$ cat src/rtl/uart_boot_loader_if.sv
// Byte-stream and instruction-memory write bundle for the UART boot loader.
//   rx_data   : received byte from uart_rx
//   rx_en     : byte valid (level, held until acknowledged)
//   rx_comp   : byte consumed, one-cycle pulse back to uart_rx
//   mem_we    : imem write strobe, one-cycle pulse
//   mem_addr  : imem word address
//   mem_wdata : imem write data
// Modport master is the loader side; slave is the uart_rx / imem side.
interface uart_boot_loader_if #(
    parameter int unsigned ADDR_WIDTH = 14
) ();
    logic [7:0]            rx_data;
    logic                  rx_en;
    logic                  rx_comp;
    logic                  mem_we;
    logic [ADDR_WIDTH-1:0] mem_addr;
    logic [31:0]           mem_wdata;

    modport master (
        input  rx_data,
        input  rx_en,
        output rx_comp,
        output mem_we,
        output mem_addr,
        output mem_wdata
    );

    modport slave (
        output rx_data,
        output rx_en,
        input  rx_comp,
        input  mem_we,
        input  mem_addr,
        input  mem_wdata
    );
endinterface

$ cat src/rtl/uart_boot_loader.sv
// Power-up boot loader. Consumes bytes from uart_rx, parses a framed image
// (sync byte, 32-bit LE word count, LE data words) and writes the words into
// instruction memory, keeping the core in reset until the load completes.
// Ports:
//   clk, rst_n : system clock, asynchronous active-low reset
//   bus        : uart_boot_loader_if.master (rx handshake + imem write port)
//   cpu_rst_n  : core reset, released only after a complete load
//   busy       : high while a frame is being received or written
//   err        : sticky status, 00 ok / 01 timeout / 10 length overflow
module uart_boot_loader #(
    parameter int unsigned ADDR_WIDTH     = 14,
    parameter logic [7:0]  SYNC_BYTE      = 8'hA5,
    parameter logic [31:0] TIMEOUT_CYCLES = 32'd50_000_000
) (
    input  logic                      clk,
    input  logic                      rst_n,
    uart_boot_loader_if.master        bus,
    output logic                      cpu_rst_n,
    output logic                      busy,
    output logic [1:0]                err
);
    localparam logic [2:0] ST_IDLE  = 3'd0;
    localparam logic [2:0] ST_LEN   = 3'd1;
    localparam logic [2:0] ST_DATA  = 3'd2;
    localparam logic [2:0] ST_WRITE = 3'd3;
    localparam logic [2:0] ST_DONE  = 3'd4;

    localparam logic [1:0] ERR_OK       = 2'b00;
    localparam logic [1:0] ERR_TIMEOUT  = 2'b01;
    localparam logic [1:0] ERR_OVERFLOW = 2'b10;

    // One bit wider than the count so 2**32 never truncates for large ADDR_WIDTH.
    localparam logic [32:0] CAPACITY = 33'd1 << ADDR_WIDTH;

    logic [2:0]            state_r;
    logic [2:0]            state_nxt_s;
    logic                  rx_comp_r;
    logic                  mem_we_r;
    logic                  cpu_rst_n_r;
    logic                  busy_r;
    logic [1:0]            err_r;
    logic [ADDR_WIDTH-1:0] mem_addr_r;
    logic [31:0]           mem_wdata_r;
    logic [23:0]           len_r;
    logic [31:0]           words_left_r;
    logic [31:0]           to_cnt_r;
    logic [1:0]            byte_cnt_r;

    logic                  accept_s;
    logic                  in_frame_s;
    logic                  last_byte_s;
    logic                  sync_s;
    logic                  timeout_s;
    logic                  len_ovf_s;
    logic [31:0]           len_full_s;

    // The 4th length byte is combined directly, so only three bytes are stored.
    assign len_full_s  = {bus.rx_data, len_r};
    assign len_ovf_s   = ({1'b0, len_full_s} > CAPACITY);
    assign in_frame_s  = (state_r == ST_LEN) || (state_r == ST_DATA);
    assign last_byte_s = (byte_cnt_r == 2'd3);
    assign sync_s      = (state_r == ST_IDLE) && accept_s && (bus.rx_data == SYNC_BYTE);

    // A byte is taken only when not already acknowledging one and the FSM can consume it.
    always_comb begin
        accept_s = 1'b0;
        if (bus.rx_en && !rx_comp_r && ((state_r == ST_IDLE) || in_frame_s)) begin
            accept_s = 1'b1;
        end else begin
            accept_s = 1'b0;
        end
    end

    // An accepted byte in the same cycle takes priority over expiry.
    always_comb begin
        timeout_s = 1'b0;
        if (in_frame_s && !accept_s && (to_cnt_r == (TIMEOUT_CYCLES - 32'd1))) begin
            timeout_s = 1'b1;
        end else begin
            timeout_s = 1'b0;
        end
    end

    // Next-state logic of the frame parser.
    always_comb begin
        state_nxt_s = state_r;
        case (state_r)
            ST_IDLE: begin
                if (sync_s) begin
                    state_nxt_s = ST_LEN;
                end else begin
                    state_nxt_s = ST_IDLE;
                end
            end
            ST_LEN: begin
                if (timeout_s) begin
                    state_nxt_s = ST_IDLE;
                end else if (accept_s && last_byte_s) begin
                    if (len_full_s == 32'd0) begin
                        state_nxt_s = ST_DONE;
                    end else if (len_ovf_s) begin
                        state_nxt_s = ST_IDLE;
                    end else begin
                        state_nxt_s = ST_DATA;
                    end
                end else begin
                    state_nxt_s = ST_LEN;
                end
            end
            ST_DATA: begin
                if (timeout_s) begin
                    state_nxt_s = ST_IDLE;
                end else if (accept_s && last_byte_s) begin
                    state_nxt_s = ST_WRITE;
                end else begin
                    state_nxt_s = ST_DATA;
                end
            end
            ST_WRITE: begin
                if (words_left_r == 32'd1) begin
                    state_nxt_s = ST_DONE;
                end else begin
                    state_nxt_s = ST_DATA;
                end
            end
            ST_DONE: begin
                state_nxt_s = ST_DONE;
            end
            default: begin
                state_nxt_s = ST_IDLE;
            end
        endcase
    end

    // State, handshake and status registers; busy/cpu_rst_n follow the next state.
    always_ff @(posedge clk or negedge rst_n) begin
        if (!rst_n) begin
            state_r     <= ST_IDLE;
            rx_comp_r   <= 1'b0;
            mem_we_r    <= 1'b0;
            cpu_rst_n_r <= 1'b0;
            busy_r      <= 1'b0;
            err_r       <= ERR_OK;
        end else begin
            state_r     <= state_nxt_s;
            rx_comp_r   <= accept_s;
            mem_we_r    <= (state_r == ST_DATA) && accept_s && last_byte_s;
            cpu_rst_n_r <= (state_nxt_s == ST_DONE);
            busy_r      <= (state_nxt_s == ST_LEN) || (state_nxt_s == ST_DATA) ||
                           (state_nxt_s == ST_WRITE);
            if (sync_s) begin
                err_r <= ERR_OK;
            end else if ((state_r == ST_LEN) && accept_s && last_byte_s && len_ovf_s) begin
                err_r <= ERR_OVERFLOW;
            end else if (timeout_s) begin
                err_r <= ERR_TIMEOUT;
            end else begin
                err_r <= err_r;
            end
        end
    end

    // Byte position within the current 4-byte field; wraps naturally between fields.
    always_ff @(posedge clk or negedge rst_n) begin
        if (!rst_n) begin
            byte_cnt_r <= 2'd0;
        end else if (sync_s || timeout_s) begin
            byte_cnt_r <= 2'd0;
        end else if (in_frame_s && accept_s) begin
            byte_cnt_r <= byte_cnt_r + 2'd1;
        end else begin
            byte_cnt_r <= byte_cnt_r;
        end
    end

    // Collects the low three length bytes.
    always_ff @(posedge clk or negedge rst_n) begin
        if (!rst_n) begin
            len_r <= 24'd0;
        end else if (sync_s) begin
            len_r <= 24'd0;
        end else if ((state_r == ST_LEN) && accept_s) begin
            case (byte_cnt_r)
                2'd0:    len_r[7:0]   <= bus.rx_data;
                2'd1:    len_r[15:8]  <= bus.rx_data;
                2'd2:    len_r[23:16] <= bus.rx_data;
                default: len_r        <= len_r;
            endcase
        end else begin
            len_r <= len_r;
        end
    end

    // Remaining word count and write address; the address stops on the final word.
    always_ff @(posedge clk or negedge rst_n) begin
        if (!rst_n) begin
            words_left_r <= 32'd0;
            mem_addr_r   <= '0;
        end else if (sync_s) begin
            words_left_r <= 32'd0;
            mem_addr_r   <= '0;
        end else if ((state_r == ST_LEN) && accept_s && last_byte_s) begin
            words_left_r <= len_full_s;
            mem_addr_r   <= mem_addr_r;
        end else if (state_r == ST_WRITE) begin
            words_left_r <= words_left_r - 32'd1;
            if (words_left_r != 32'd1) begin
                mem_addr_r <= mem_addr_r + {{(ADDR_WIDTH-1){1'b0}}, 1'b1};
            end else begin
                mem_addr_r <= mem_addr_r;
            end
        end else begin
            words_left_r <= words_left_r;
            mem_addr_r   <= mem_addr_r;
        end
    end

    // Assembles the data word little-endian, one byte lane per accepted byte.
    always_ff @(posedge clk or negedge rst_n) begin
        if (!rst_n) begin
            mem_wdata_r <= 32'd0;
        end else if ((state_r == ST_DATA) && accept_s) begin
            mem_wdata_r[{byte_cnt_r, 3'b000} +: 8] <= bus.rx_data;
        end else begin
            mem_wdata_r <= mem_wdata_r;
        end
    end

    // Inter-byte idle counter; only runs while a frame is being received.
    always_ff @(posedge clk or negedge rst_n) begin
        if (!rst_n) begin
            to_cnt_r <= 32'd0;
        end else if (in_frame_s) begin
            if (accept_s || timeout_s) begin
                to_cnt_r <= 32'd0;
            end else begin
                to_cnt_r <= to_cnt_r + 32'd1;
            end
        end else if (state_r == ST_WRITE) begin
            to_cnt_r <= to_cnt_r;
        end else begin
            to_cnt_r <= 32'd0;
        end
    end

    assign bus.rx_comp   = rx_comp_r;
    assign bus.mem_we    = mem_we_r;
    assign bus.mem_addr  = mem_addr_r;
    assign bus.mem_wdata = mem_wdata_r;
    assign cpu_rst_n     = cpu_rst_n_r;
    assign busy          = busy_r;
    assign err           = err_r;
endmodule

$ cat src/flat_wrapper.sv
// flat-port wrapper written by rule: the top's interface ports become plain ports
module uart_boot_loader_flat 
#(
    parameter int unsigned ADDR_WIDTH     = 14,
    parameter logic [7:0]  SYNC_BYTE      = 8'hA5,
    parameter logic [31:0] TIMEOUT_CYCLES = 32'd50_000_000
)
  (clk, rst_n, cpu_rst_n, busy, err, bus_rx_data, bus_rx_en, bus_rx_comp, bus_mem_we, bus_mem_addr, bus_mem_wdata);
  uart_boot_loader_if #(.ADDR_WIDTH(ADDR_WIDTH)) bus_i ();
  input  logic clk;
  input  logic rst_n;
  output logic cpu_rst_n;
  output logic busy;
  output logic [1:0] err;
  input wire logic [$bits(bus_i.rx_data)-1:0] bus_rx_data;
  input wire logic [$bits(bus_i.rx_en)-1:0] bus_rx_en;
  output wire logic [$bits(bus_i.rx_comp)-1:0] bus_rx_comp;
  output wire logic [$bits(bus_i.mem_we)-1:0] bus_mem_we;
  output wire logic [$bits(bus_i.mem_addr)-1:0] bus_mem_addr;
  output wire logic [$bits(bus_i.mem_wdata)-1:0] bus_mem_wdata;
  assign bus_i.rx_data = bus_rx_data;
  assign bus_i.rx_en = bus_rx_en;
  assign bus_rx_comp = bus_i.rx_comp;
  assign bus_mem_we = bus_i.mem_we;
  assign bus_mem_addr = bus_i.mem_addr;
  assign bus_mem_wdata = bus_i.mem_wdata;
  uart_boot_loader #(.ADDR_WIDTH(ADDR_WIDTH), .SYNC_BYTE(SYNC_BYTE), .TIMEOUT_CYCLES(TIMEOUT_CYCLES)) u_core (.clk(clk), .rst_n(rst_n), .bus(bus_i), .cpu_rst_n(cpu_rst_n), .busy(busy), .err(err));
endmodule
$ cat config.mk
export PLATFORM = ihp-sg13g2
export DESIGN_NAME = uart_boot_loader_flat
export DESIGN_NICKNAME = d
export VERILOG_FILES = /design/src/rtl/uart_boot_loader_if.sv /design/src/rtl/uart_boot_loader.sv /design/src/flat_wrapper.sv
export SDC_FILE = /design/constraint.sdc
export NUM_CORES = 1
export LEC_CHECK = 0
export BUFFER_PORTS_ARGS = -buffer_cell sg13g2_buf_2
export CAP_MARGIN = 40
export CELL_PAD_IN_SITES_DETAIL_PLACEMENT = 1
export CELL_PAD_IN_SITES_GLOBAL_PLACEMENT = 2
export CORE_MARGIN = 35
export CORE_UTILIZATION = 37
export DETAILED_ROUTE_END_ITERATION = 10
export GPL_TIMING_DRIVEN = 0
export PLACE_DENSITY_LB_ADDON = 0.1
export SYNTH_ARGS = -nofsm -noshare
export SYNTH_HDL_FRONTEND = slang
export SYNTH_SLANG_ARGS = --single-unit
export TNS_END_PERCENT = 1
$ cat constraint.sdc
create_clock -name clk -period 1.3 [get_ports clk]
set_clock_uncertainty 0.1 [all_clocks]
set_input_delay 0.065 -clock clk [delete_from_list [all_inputs] [get_ports clk]]
set_output_delay 0.065 -clock clk [all_outputs]
set_load 0.1 [all_outputs]
Word level (Yosys, flattened, before mapping)
Cells that the tools add are included.

word-level totals
  word-level logic and storage cells = 108
  bits of input ports = 11
  output and inout bits = 52
  bits in registers = 145

cells by class
  shift-type cells = 2
  reductions and logical operators = 37
  multiplexer cells = 32
  add/subtract/negate cells = 5
  magnitude comparators = 1
  equal/unequal tests = 17

operators with widths
  operator                  count
  $mux W32                  6
  $mux W14                  4
  $mux W24                  2
  $add A32 B1 Y32 const B   1
  $bwmux W32                1
  $eq A32 B1 Y1 const B     1
  $eq A32 B26 Y1 const B    1
  $gt A32 B15 Y1 const B    1
  $logic_not A32 Y1         1
  $ne A32 B1 Y1 const B     1
  $shift A8 B7 Y32 const A  1
  $shiftx A8 B7 Y32         1
  $sub A32 B1 Y32 const B   1
  $mux W8                   3
  $mux W3                   5
  $pmux W3 S5               1
  $add A14 B1 Y14 const B   1
  $reduce_bool A2 Y1        7
  $logic_and A1 B1 Y1       13
  $eq A3 B2 Y1 const B      4
  $mux W2                   6
  $eq A8 B8 Y1 const B      1
  $neg A5 Y7                1
  $eq A3 B1 Y1 const B      2
  13 further kinds          28

Depth between registers and ports, before layout
Gate-level depths: netlist (run 1).

  word-level depth = 14
  mapped depth = 10

Least setup slack after synthesis (run 1)
Ideal clock, no wire load.

  path kind = reg2reg
  start = reg u_core.cpu_rst_n (netlist name)
  end = reg u_core.to_cnt_r[23]
  data arrival time = 1.510 ns
  stages on the path, launching flop included = 11
  period minus slack after synthesis = 1.731 ns
  library setup time = 0.121 ns
  path slack = -0.431 ns
  required time = 1.079 ns
  cell sequence = dfrbpq_1 > buf_4 > nand3b_1 > buf_2 > and3_1 > buf_1 > and2_1 > buf_1 > nand3_1 > xor2_1 > nor2_1

RTL lines
  what                  RTL line                 source
  to (signal assigned)  uart_boot_loader.sv:237  to_cnt_r <= to_cnt_r + 32'd1;
  to (signal assigned)  uart_boot_loader.sv:240  to_cnt_r <= to_cnt_r;
  to (decl)             uart_boot_loader.sv:46   logic [31:0] to_cnt_r;

Worst setup path in the final report (run 1)
  start = reg u_core.to_cnt_r[2]
  end = reg u_core.to_cnt_r[20]

between the ends
  longest elaborated chain between the ends = 6

RTL lines
  what                                                                     RTL line                 source
  parallel branches: the longest is 4 deep, another holds $add A32 B1 Y32  --
  $mux W32 *                                                               uart_boot_loader.sv:234  if (accept_s || timeout_s) begin
  $mux W32 *                                                               uart_boot_loader.sv:233  end else if (in_frame_s) begin

Every way passes the cells marked *.
A chain may end at the register's enable or synchronous reset.

==> results of run 1 <==
==> cell type report <==
class	count	area, um^2	area share, %
buffer	56	777	4.60
clock buffer	49	1500	8.90
clock inverter	16	87.1	0.515
inverter	15	83.5	0.494
multi-input combinational	511	5680	33.6
sequential	144	7090	42.0
timing repair buffer	157	1670	9.88
==> sequential cells by signal, summed over array words and instances (netlist names) <==
name / cells
u_core.bus.mem_addr: 14
u_core.bus.mem_wdata: 32
u_core.bus.mem_we: 1
u_core.bus.rx_comp: 1
u_core.busy: 1
u_core.byte_cnt_r: 2
u_core.cpu_rst_n: 1
u_core.err: 2
u_core.len_r: 24
u_core.state_r: 2
u_core.to_cnt_r: 32
u_core.words_left_r: 32
==> worst max path at each step <==
stage | start | end | slack, ps
after floorplan | u_core.cpu_rst_n$_DFF_PN0_ | u_core.to_cnt_r[20]$_DFFE_PN0P_ | -210
after global placement | rst_n | u_core.to_cnt_r[17]$_DFFE_PN0P_ | -960
after detailed placement | bus_rx_data[0] | u_core.len_r[5]$_DFFE_PN0P_ | -870
after CTS | u_core.to_cnt_r[2]$_DFFE_PN0P_ | u_core.to_cnt_r[24]$_DFFE_PN0P_ | -300
after global routing | u_core.to_cnt_r[19]$_DFFE_PN0P_ | u_core.to_cnt_r[31]$_DFFE_PN0P_ | -380
final | u_core.to_cnt_r[2]$_DFFE_PN0P_ | u_core.to_cnt_r[20]$_DFFE_PN0P_ | -290
==> power breakdown <==
part           switching (mW)  internal (mW)  total [mW]
combinational           0.572          0.389       0.961
sequential              0.212           6.36        6.57
clock                    1.63           3.68        5.31
==> layer usage <==
| metal | vias up | global-route usage [%] | part of all wire, % |
|---|---|---|---|
| Metal1 | 3042 | - | - |
| Metal2 | 2817 | 16.3 | 55 |
| Metal3 | 70 | 10.0 | 43 |
| Metal4 | 2 | 0 | 1.7 |
| Metal5 | - | 0 | 0.028 |
==> layout by cell type (no fill, tap or decap), types with 9 or more instances in the layout <==
master and count:
a21oi_1 33, buf_16 23, nor4_1 17, nor2_2 15, nand2_1 54, xor2_1 33
buf_4 17, buf_8 49, o21ai_1 49, mux2_1 46, or2_1 12, dlygate4sd3_1 9
nand4_1 17, nor3_1 17, inv_1 30, xnor2_1 26, nand2b_1 15, nand3_1 24
buf_1 72, nor4_2 17, buf_2 92, dfrbpq_1 122, and2_1 11, dfrbpq_2 22
or4_1 9, nor2_1 68
==> critical path: stages (launching register included) <==
cell      delay (ps)
dfrbpq_1         180
buf_8             70
buf_1            120
and4_1           180
nand3_1          170
nor4_2           240
nand4_1          200
xor2_1           130
nor2_1            60
==> logic make-up (layout without fill, tap and decap cells) <==
kind of cell	after synthesis	after routing	share of synthesized area, %
compound gates	94	94	6.75
xor+xnor	59	59	6.52
buf+inv	74	293	4.90
flops	144	144	53.7
mux	46	46	6.36
simple gates	312	312	21.7
==> metrics by stage <==
stage                     setup TNS [ps]  total power, mW
final                             -15430             12.8
after global placement           -162560             7.43
after global routing              -27990             13.2
after CTS                         -19990             12.9
after detailed placement          -64800             7.49
after floorplan                    -8520             7.15
==> what timing repair did <==
item | in CTS | in global routing
pin swaps | 19 | 27
resized for setup | 104 | 43
hold buffers | 9 | 0
setup buffers | 29 | 9
endpoints found under the hold margin | 13 | 0
endpoints found under the setup margin | 140 | 140
==> results.py, run 1 <==
metrics = {
    "floorplanning": {
        "io_pins": 63,
        "die_h_um": 258,
        "core_mm2": 0.0349,
        "fp.dieW_um": 258,
        "rows": 49,
        "num_tap_cells": 0,
        "initial_core_util_pct": 37.7,
        "dieArea_mm2": 0.0668,
    },
    "clocking": {
        "cts_made_buffers": 49,
        "cts_sinks": 144,
        "clk_transition_reported_paths_ps": 30,
        "ctsRootBufferMaster": "buf_8",
        "clk_latency_ps": 370,
        "clk_path_buf_depth": 3,
        "cts_tree": "done",
        "htree_levels": 5,
    },
    "synth": {
        "yosysSeqAreaShare_pct": 53.7,
        "yosys-top-cells-count": "dfrbpq_1 (144), nor2_1 (82), nand2_1 (59), o21ai_1 (49), mux2_1 (46)",
        "synth.ff_latch_count": 144,
        "yosysUniqueCellTypes": 34,
        "yosysTopAreaCell": "dfrbpq_1",
        "avgSynthCellArea_um2": 18.0,
        "synthesis.nets": 740,
        "yosysMostFrequentCell": "dfrbpq_1",
        "yosys_warnings": 1,
        "syn_area_mm2": 0.0131,
        "synth.area.top_cells": "dfrbpq_1 (54%), mux2_1 (6.4%), nor2_1 (4.5%)",
        "synth_top_area_share_pct": 53.7,
        "syn_inst": 729,
        "synth_flop_cell": "dfrbpq_1",
    },
    "layout": {
        "layout-drive-gt1-share_pct": 27.0,
        "area_growth_pct": 28.7,
        "final_nets": 945,
        "fillCellCount": 2262,
        "instances_no_fill": 948,
        "postLayoutCoreUtil_pct": 48.5,
        "postLayoutCellArea_mm2": 0.0169,
        "n_antenna_cell": 0,
    },
    "global_route": {
        "grt.overflow.total": 0,
        "grt_pass1_vias": 6440,
        "grt_start_max_net_pins": 17,
        "antenna_found_initial": 0,
        "grt.total_usage_pct": 6.44,
        "grt_pass1_wl_mm": 48.4,
    },
    "sta": {
        "drv_fanout": 1,
        "whs_ps": 18.5,
        "slew_headroom_pct": 87.6,
        "fmax_ghz": 0.630,
        "finalCritPeriodShare_pct": 122,
        "worst_pin_slew_ps": 312,
        "hold_viol_final": 0,
        "fin_ws_ps": -288,
        "grt_setup_unrepaired": "true",
        "setup_viol": 103,
        "final.min_clock_period_ps": 1590,
        "slew_violations": 0,
    },
    "place": {
        "place_ws_ps": -868,
        "place_inst": 843,
        "dp_hpwl_mm": 24.4,
        "io_buffers": 58,
        "gp_congestion": 0.520,
        "dpl_cell_area_mm2": 0.0141,
    },
    "setup_path": {
        "startpoint_type": "flop",
        "critPathArrivalTime_ps": 1730,
        "worstPathMaxFanout": 5,
        "cp-end-kind": "flop",
        "r2r_end": "u_core.to_cnt_r[20]$_DFFE_PN0P_",
        "cp.required_ps": 1450,
        "r2r_start": "u_core.to_cnt_r[2]$_DFFE_PN0P_",
        "reg2reg_slack_ps": -290,
        "rr_worst_depth": 8,
        "criticalPathCategory": "reg -> reg",
    },
    "drt": {
        "wl_mm": 32.3,
        "route.detailed.drc": 0,
        "wl_metal3_mm": 13.9,
        "drtIter0Drc": 265,
        "routedWlPerCell_um": 34.1,
        "firstDrtPassIters": 4,
        "wl_metal4_um": 563,
        "viasPerCell": 6.26,
        "route.antenna.remaining_nets": 0,
        "wl_metal2_mm": 17.8,
        "vias": 5931,
    },
    "power_and_ir_drop": {
        "p_per_area_mw_per_mm2": 760,
        "p_leak_nw": 1170,
        "peakVddDrop_mv": 14.4,
    },
    "flow_run": {
        "drv_cap": 0,
    },
    "hold_path": {
        "hold_path_end": "u_core.words_left_r[28]$_DFFE_PN0P_",
        "hold_start": "bus_rx_data[4]",
        "hp-class": "in -> reg",
        "min_path_cells": 4,
    },
    "status": {
        "violations": "max-fanout violations, negative setup slack",
        "status": "finished with violations",
    },
}
Note: power is estimated with default switching activity, not from simulation.
==> run 2, diff against run 1 <==
- CORE_UTILIZATION: 37 -> 38
- CTS_BUF_LIST: not set -> sg13g2_buf_4
==> run 2 against run 1 <==
Compared with the run above:
- the run still ends with max-fanout violations, negative setup slack unresolved
- routed wire length is 1.7% higher
- hold slack better by 8.7 ps
- maximum frequency down 2.5%
- setup slack got worse by 41 ps
- via count increased by 2.1%
- power down 21%
- non-clock buffer count is 19 higher
- critical path depth rose by 6
- first-iteration DRC count up 14%
==> results.py, run 2 (same netlist as run 1, synthesis figures left out) <==
metrics = {
    "global_route": {
        "grt.overflow.total": 0,
        "grt_pass1_vias": 6567,
        "grt.total_usage_pct": 6.60,
        "grt_start_max_net_pins": 17,
        "grt_pass1_wl_mm": 49.3,
        "antenna_found_initial": 0,
    },
    "sta": {
        "hold_viol_final": 0,
        "final.min_clock_period_ps": 1630,
        "fin_ws_ps": -329,
        "slew_violations": 0,
        "finalCritPeriodShare_pct": 125,
        "setup_viol": 106,
        "fmax_ghz": 0.614,
        "worst_pin_slew_ps": 277,
        "setup_tns_ps": -16310,
        "grt_setup_unrepaired": "true",
        "drv_fanout": 1,
        "slew_headroom_pct": 89.0,
    },
    "layout": {
        "postLayoutCoreUtil_pct": 48.7,
        "mostFrequentLayoutCell": "dfrbpq_1",
        "final_nets": 964,
        "layout-drive-gt1-share_pct": 28.4,
        "n_antenna_cell": 0,
        "final_cell_mix": "dfrbpq_1 (119), buf_2 (96), buf_1 (76)",
        "area_growth_pct": 25.1,
    },
    "drt": {
        "wl_mm": 32.9,
        "viasPerCell": 6.26,
        "route.detailed.drc": 0,
        "route.antenna.remaining_nets": 0,
        "drtIter0Drc": 301,
        "routedWlPerCell_um": 34.0,
        "firstDrtPassIters": 4,
        "vias": 6057,
    },
    "clocking": {
        "ctsRootBufferMaster": "buf_4",
        "cts_tree": "done",
        "clk_latency_ps": 390,
        "clk_path_buf_depth": 3,
        "cts_sinks": 144,
        "cts_made_buffers": 49,
        "htree_levels": 5,
        "clk_transition_reported_paths_ps": 50,
    },
    "setup_path": {
        "crit_start": "u_core.state_r[0]$_DFF_PN0_",
        "endpoint": "u_core.words_left_r[27]$_DFFE_PN0P_",
        "startpoint_type": "flop",
        "r2r_end": "u_core.words_left_r[27]$_DFFE_PN0P_",
        "cp-end-kind": "flop",
        "cp.required_ps": 1470,
        "rr_worst_depth": 14,
        "criticalPathCategory": "reg -> reg",
        "critPathArrivalTime_ps": 1800,
        "r2r_start": "u_core.state_r[0]$_DFF_PN0_",
        "reg2reg_slack_ps": -330,
        "worstPathMaxFanout": 7,
    },
    "floorplanning": {
        "num_tap_cells": 0,
        "die_h_um": 256,
        "fp.dieW_um": 256,
        "initial_core_util_pct": 39.0,
        "io_pins": 63,
        "rows": 48,
        "dieArea_mm2": 0.0655,
        "core_mm2": 0.0337,
    },
    "place": {
        "gp_congestion": 0.500,
        "io_buffers": 58,
        "dp_hpwl_mm": 24.3,
        "place_ws_ps": -798,
    },
    "power_and_ir_drop": {
        "p_leak_nw": 1100,
        "p_per_area_mw_per_mm2": 618,
        "peakVddDrop_mv": 9.31,
    },
    "status": {
        "status": "finished with violations",
        "violations": "max-fanout violations, negative setup slack",
    },
    "flow_run": {
        "drv_cap": 0,
    },
    "hold_path": {
        "hp-class": "in -> reg",
    },
}
run 2: changes by cell type in the layout (fill, tap and decap cells not counted), sizes merged:
cell / previous run / this run
buf: 253 / 268
dlygate4sd3: 9 / 13
run 2: how the worst min path moves through the flow:
stage                                       start                                   to  slack (ps)  depth (start not counted)
6_report                           bus_rx_data[3]         u_core.len_r[19]$_DFFE_PN0P_          30                          3
2_1_floorplan                               rst_n  u_core.bus.mem_addr[10]$_DFFE_PN0P_          60                          0
4_1_cts                            bus_rx_data[2]  u_core.bus.mem_addr[13]$_DFFE_PN0P_           6                          6
3_3_place_gp   u_core.bus.mem_addr[0]$_DFFE_PN0P_   u_core.bus.mem_addr[0]$_DFFE_PN0P_         190                          1
5_1_grt                            bus_rx_data[2]  u_core.bus.mem_addr[13]$_DFFE_PN0P_          10                          6
3_5_place_dp                       bus_rx_data[6]          u_core.len_r[6]$_DFFE_PN0P_         180                          2
run 2: metrics by stage:
step	instance area, um^2	hold WS (ps)	power (mW)	cells
6_report	16400	27.3	10.1	967
5_1_grt	16400	9.94	10.5	967
4_1_cts	15900	5.91	10.2	954
3_5_place_dp	14100	178	7.48	840
3_3_place_gp	13700	187	7.43	787
2_1_floorplan	13200	62.0	7.15	729
run 2: power breakdown:
| part | total [mW] | internal (mW) | switching [mW] |
|---|---|---|---|
| registers | 6.58 | 6.34 | 0.236 |
| logic | 0.942 | 0.390 | 0.552 |
| clock network | 2.63 | 1.41 | 1.21 |
| total | 10.1 | 8.14 | 2.00 |
run 2: layout make-up:
| class | count | area, um^2 |
|---|---|---|
| Buffer | 51 | 778 |
| Clock buffer | 49 | 711 |
| Clock inverter | 16 | 87.1 |
| Fill cell | 2232 | 17300 |
| Inverter | 15 | 83.5 |
| Multi-Input combinational cell | 511 | 5710 |
| Sequential cell | 144 | 7100 |
| Timing Repair Buffer | 181 | 1960 |
run 2: layer usage:
layer | routed length [um] | vias to the layer above | track usage, % | part of all wire (%)
Metal4 | 527 | 0 | 0 | 1.6
Metal1 | - | 3077 | - | -
Metal5 | 0 | - | 0 | 0
Metal2 | 17100 | 2908 | 15.8 | 52
Metal3 | 15200 | 72 | 11.1 | 46
run 2: timing repair:
| action | in CTS | in global routing |
|---|---|---|
| cloned | 0 | 0 |
| pin swaps | 23 | 34 |
| endpoints found under the setup margin | 140 | 142 |
| hold buffers | 13 | 0 |
| endpoints found under the hold margin | 12 | 0 |
| gates resized for setup | 100 | 82 |
| setup buffers | 39 | 21 |
run 2: worst max-delay path, cell delays in order (launching register included):
cell	delay [ps]
dfrbpq_2	200
buf_8	80
nor2b_2	130
nand4_1	190
buf_2	130
buf_1	60
buf_1	70
buf_1	70
buf_1	70
buf_1	70
buf_1	70
nand2_1	40
a21o_1	70
nand3_1	70
and2_1	80
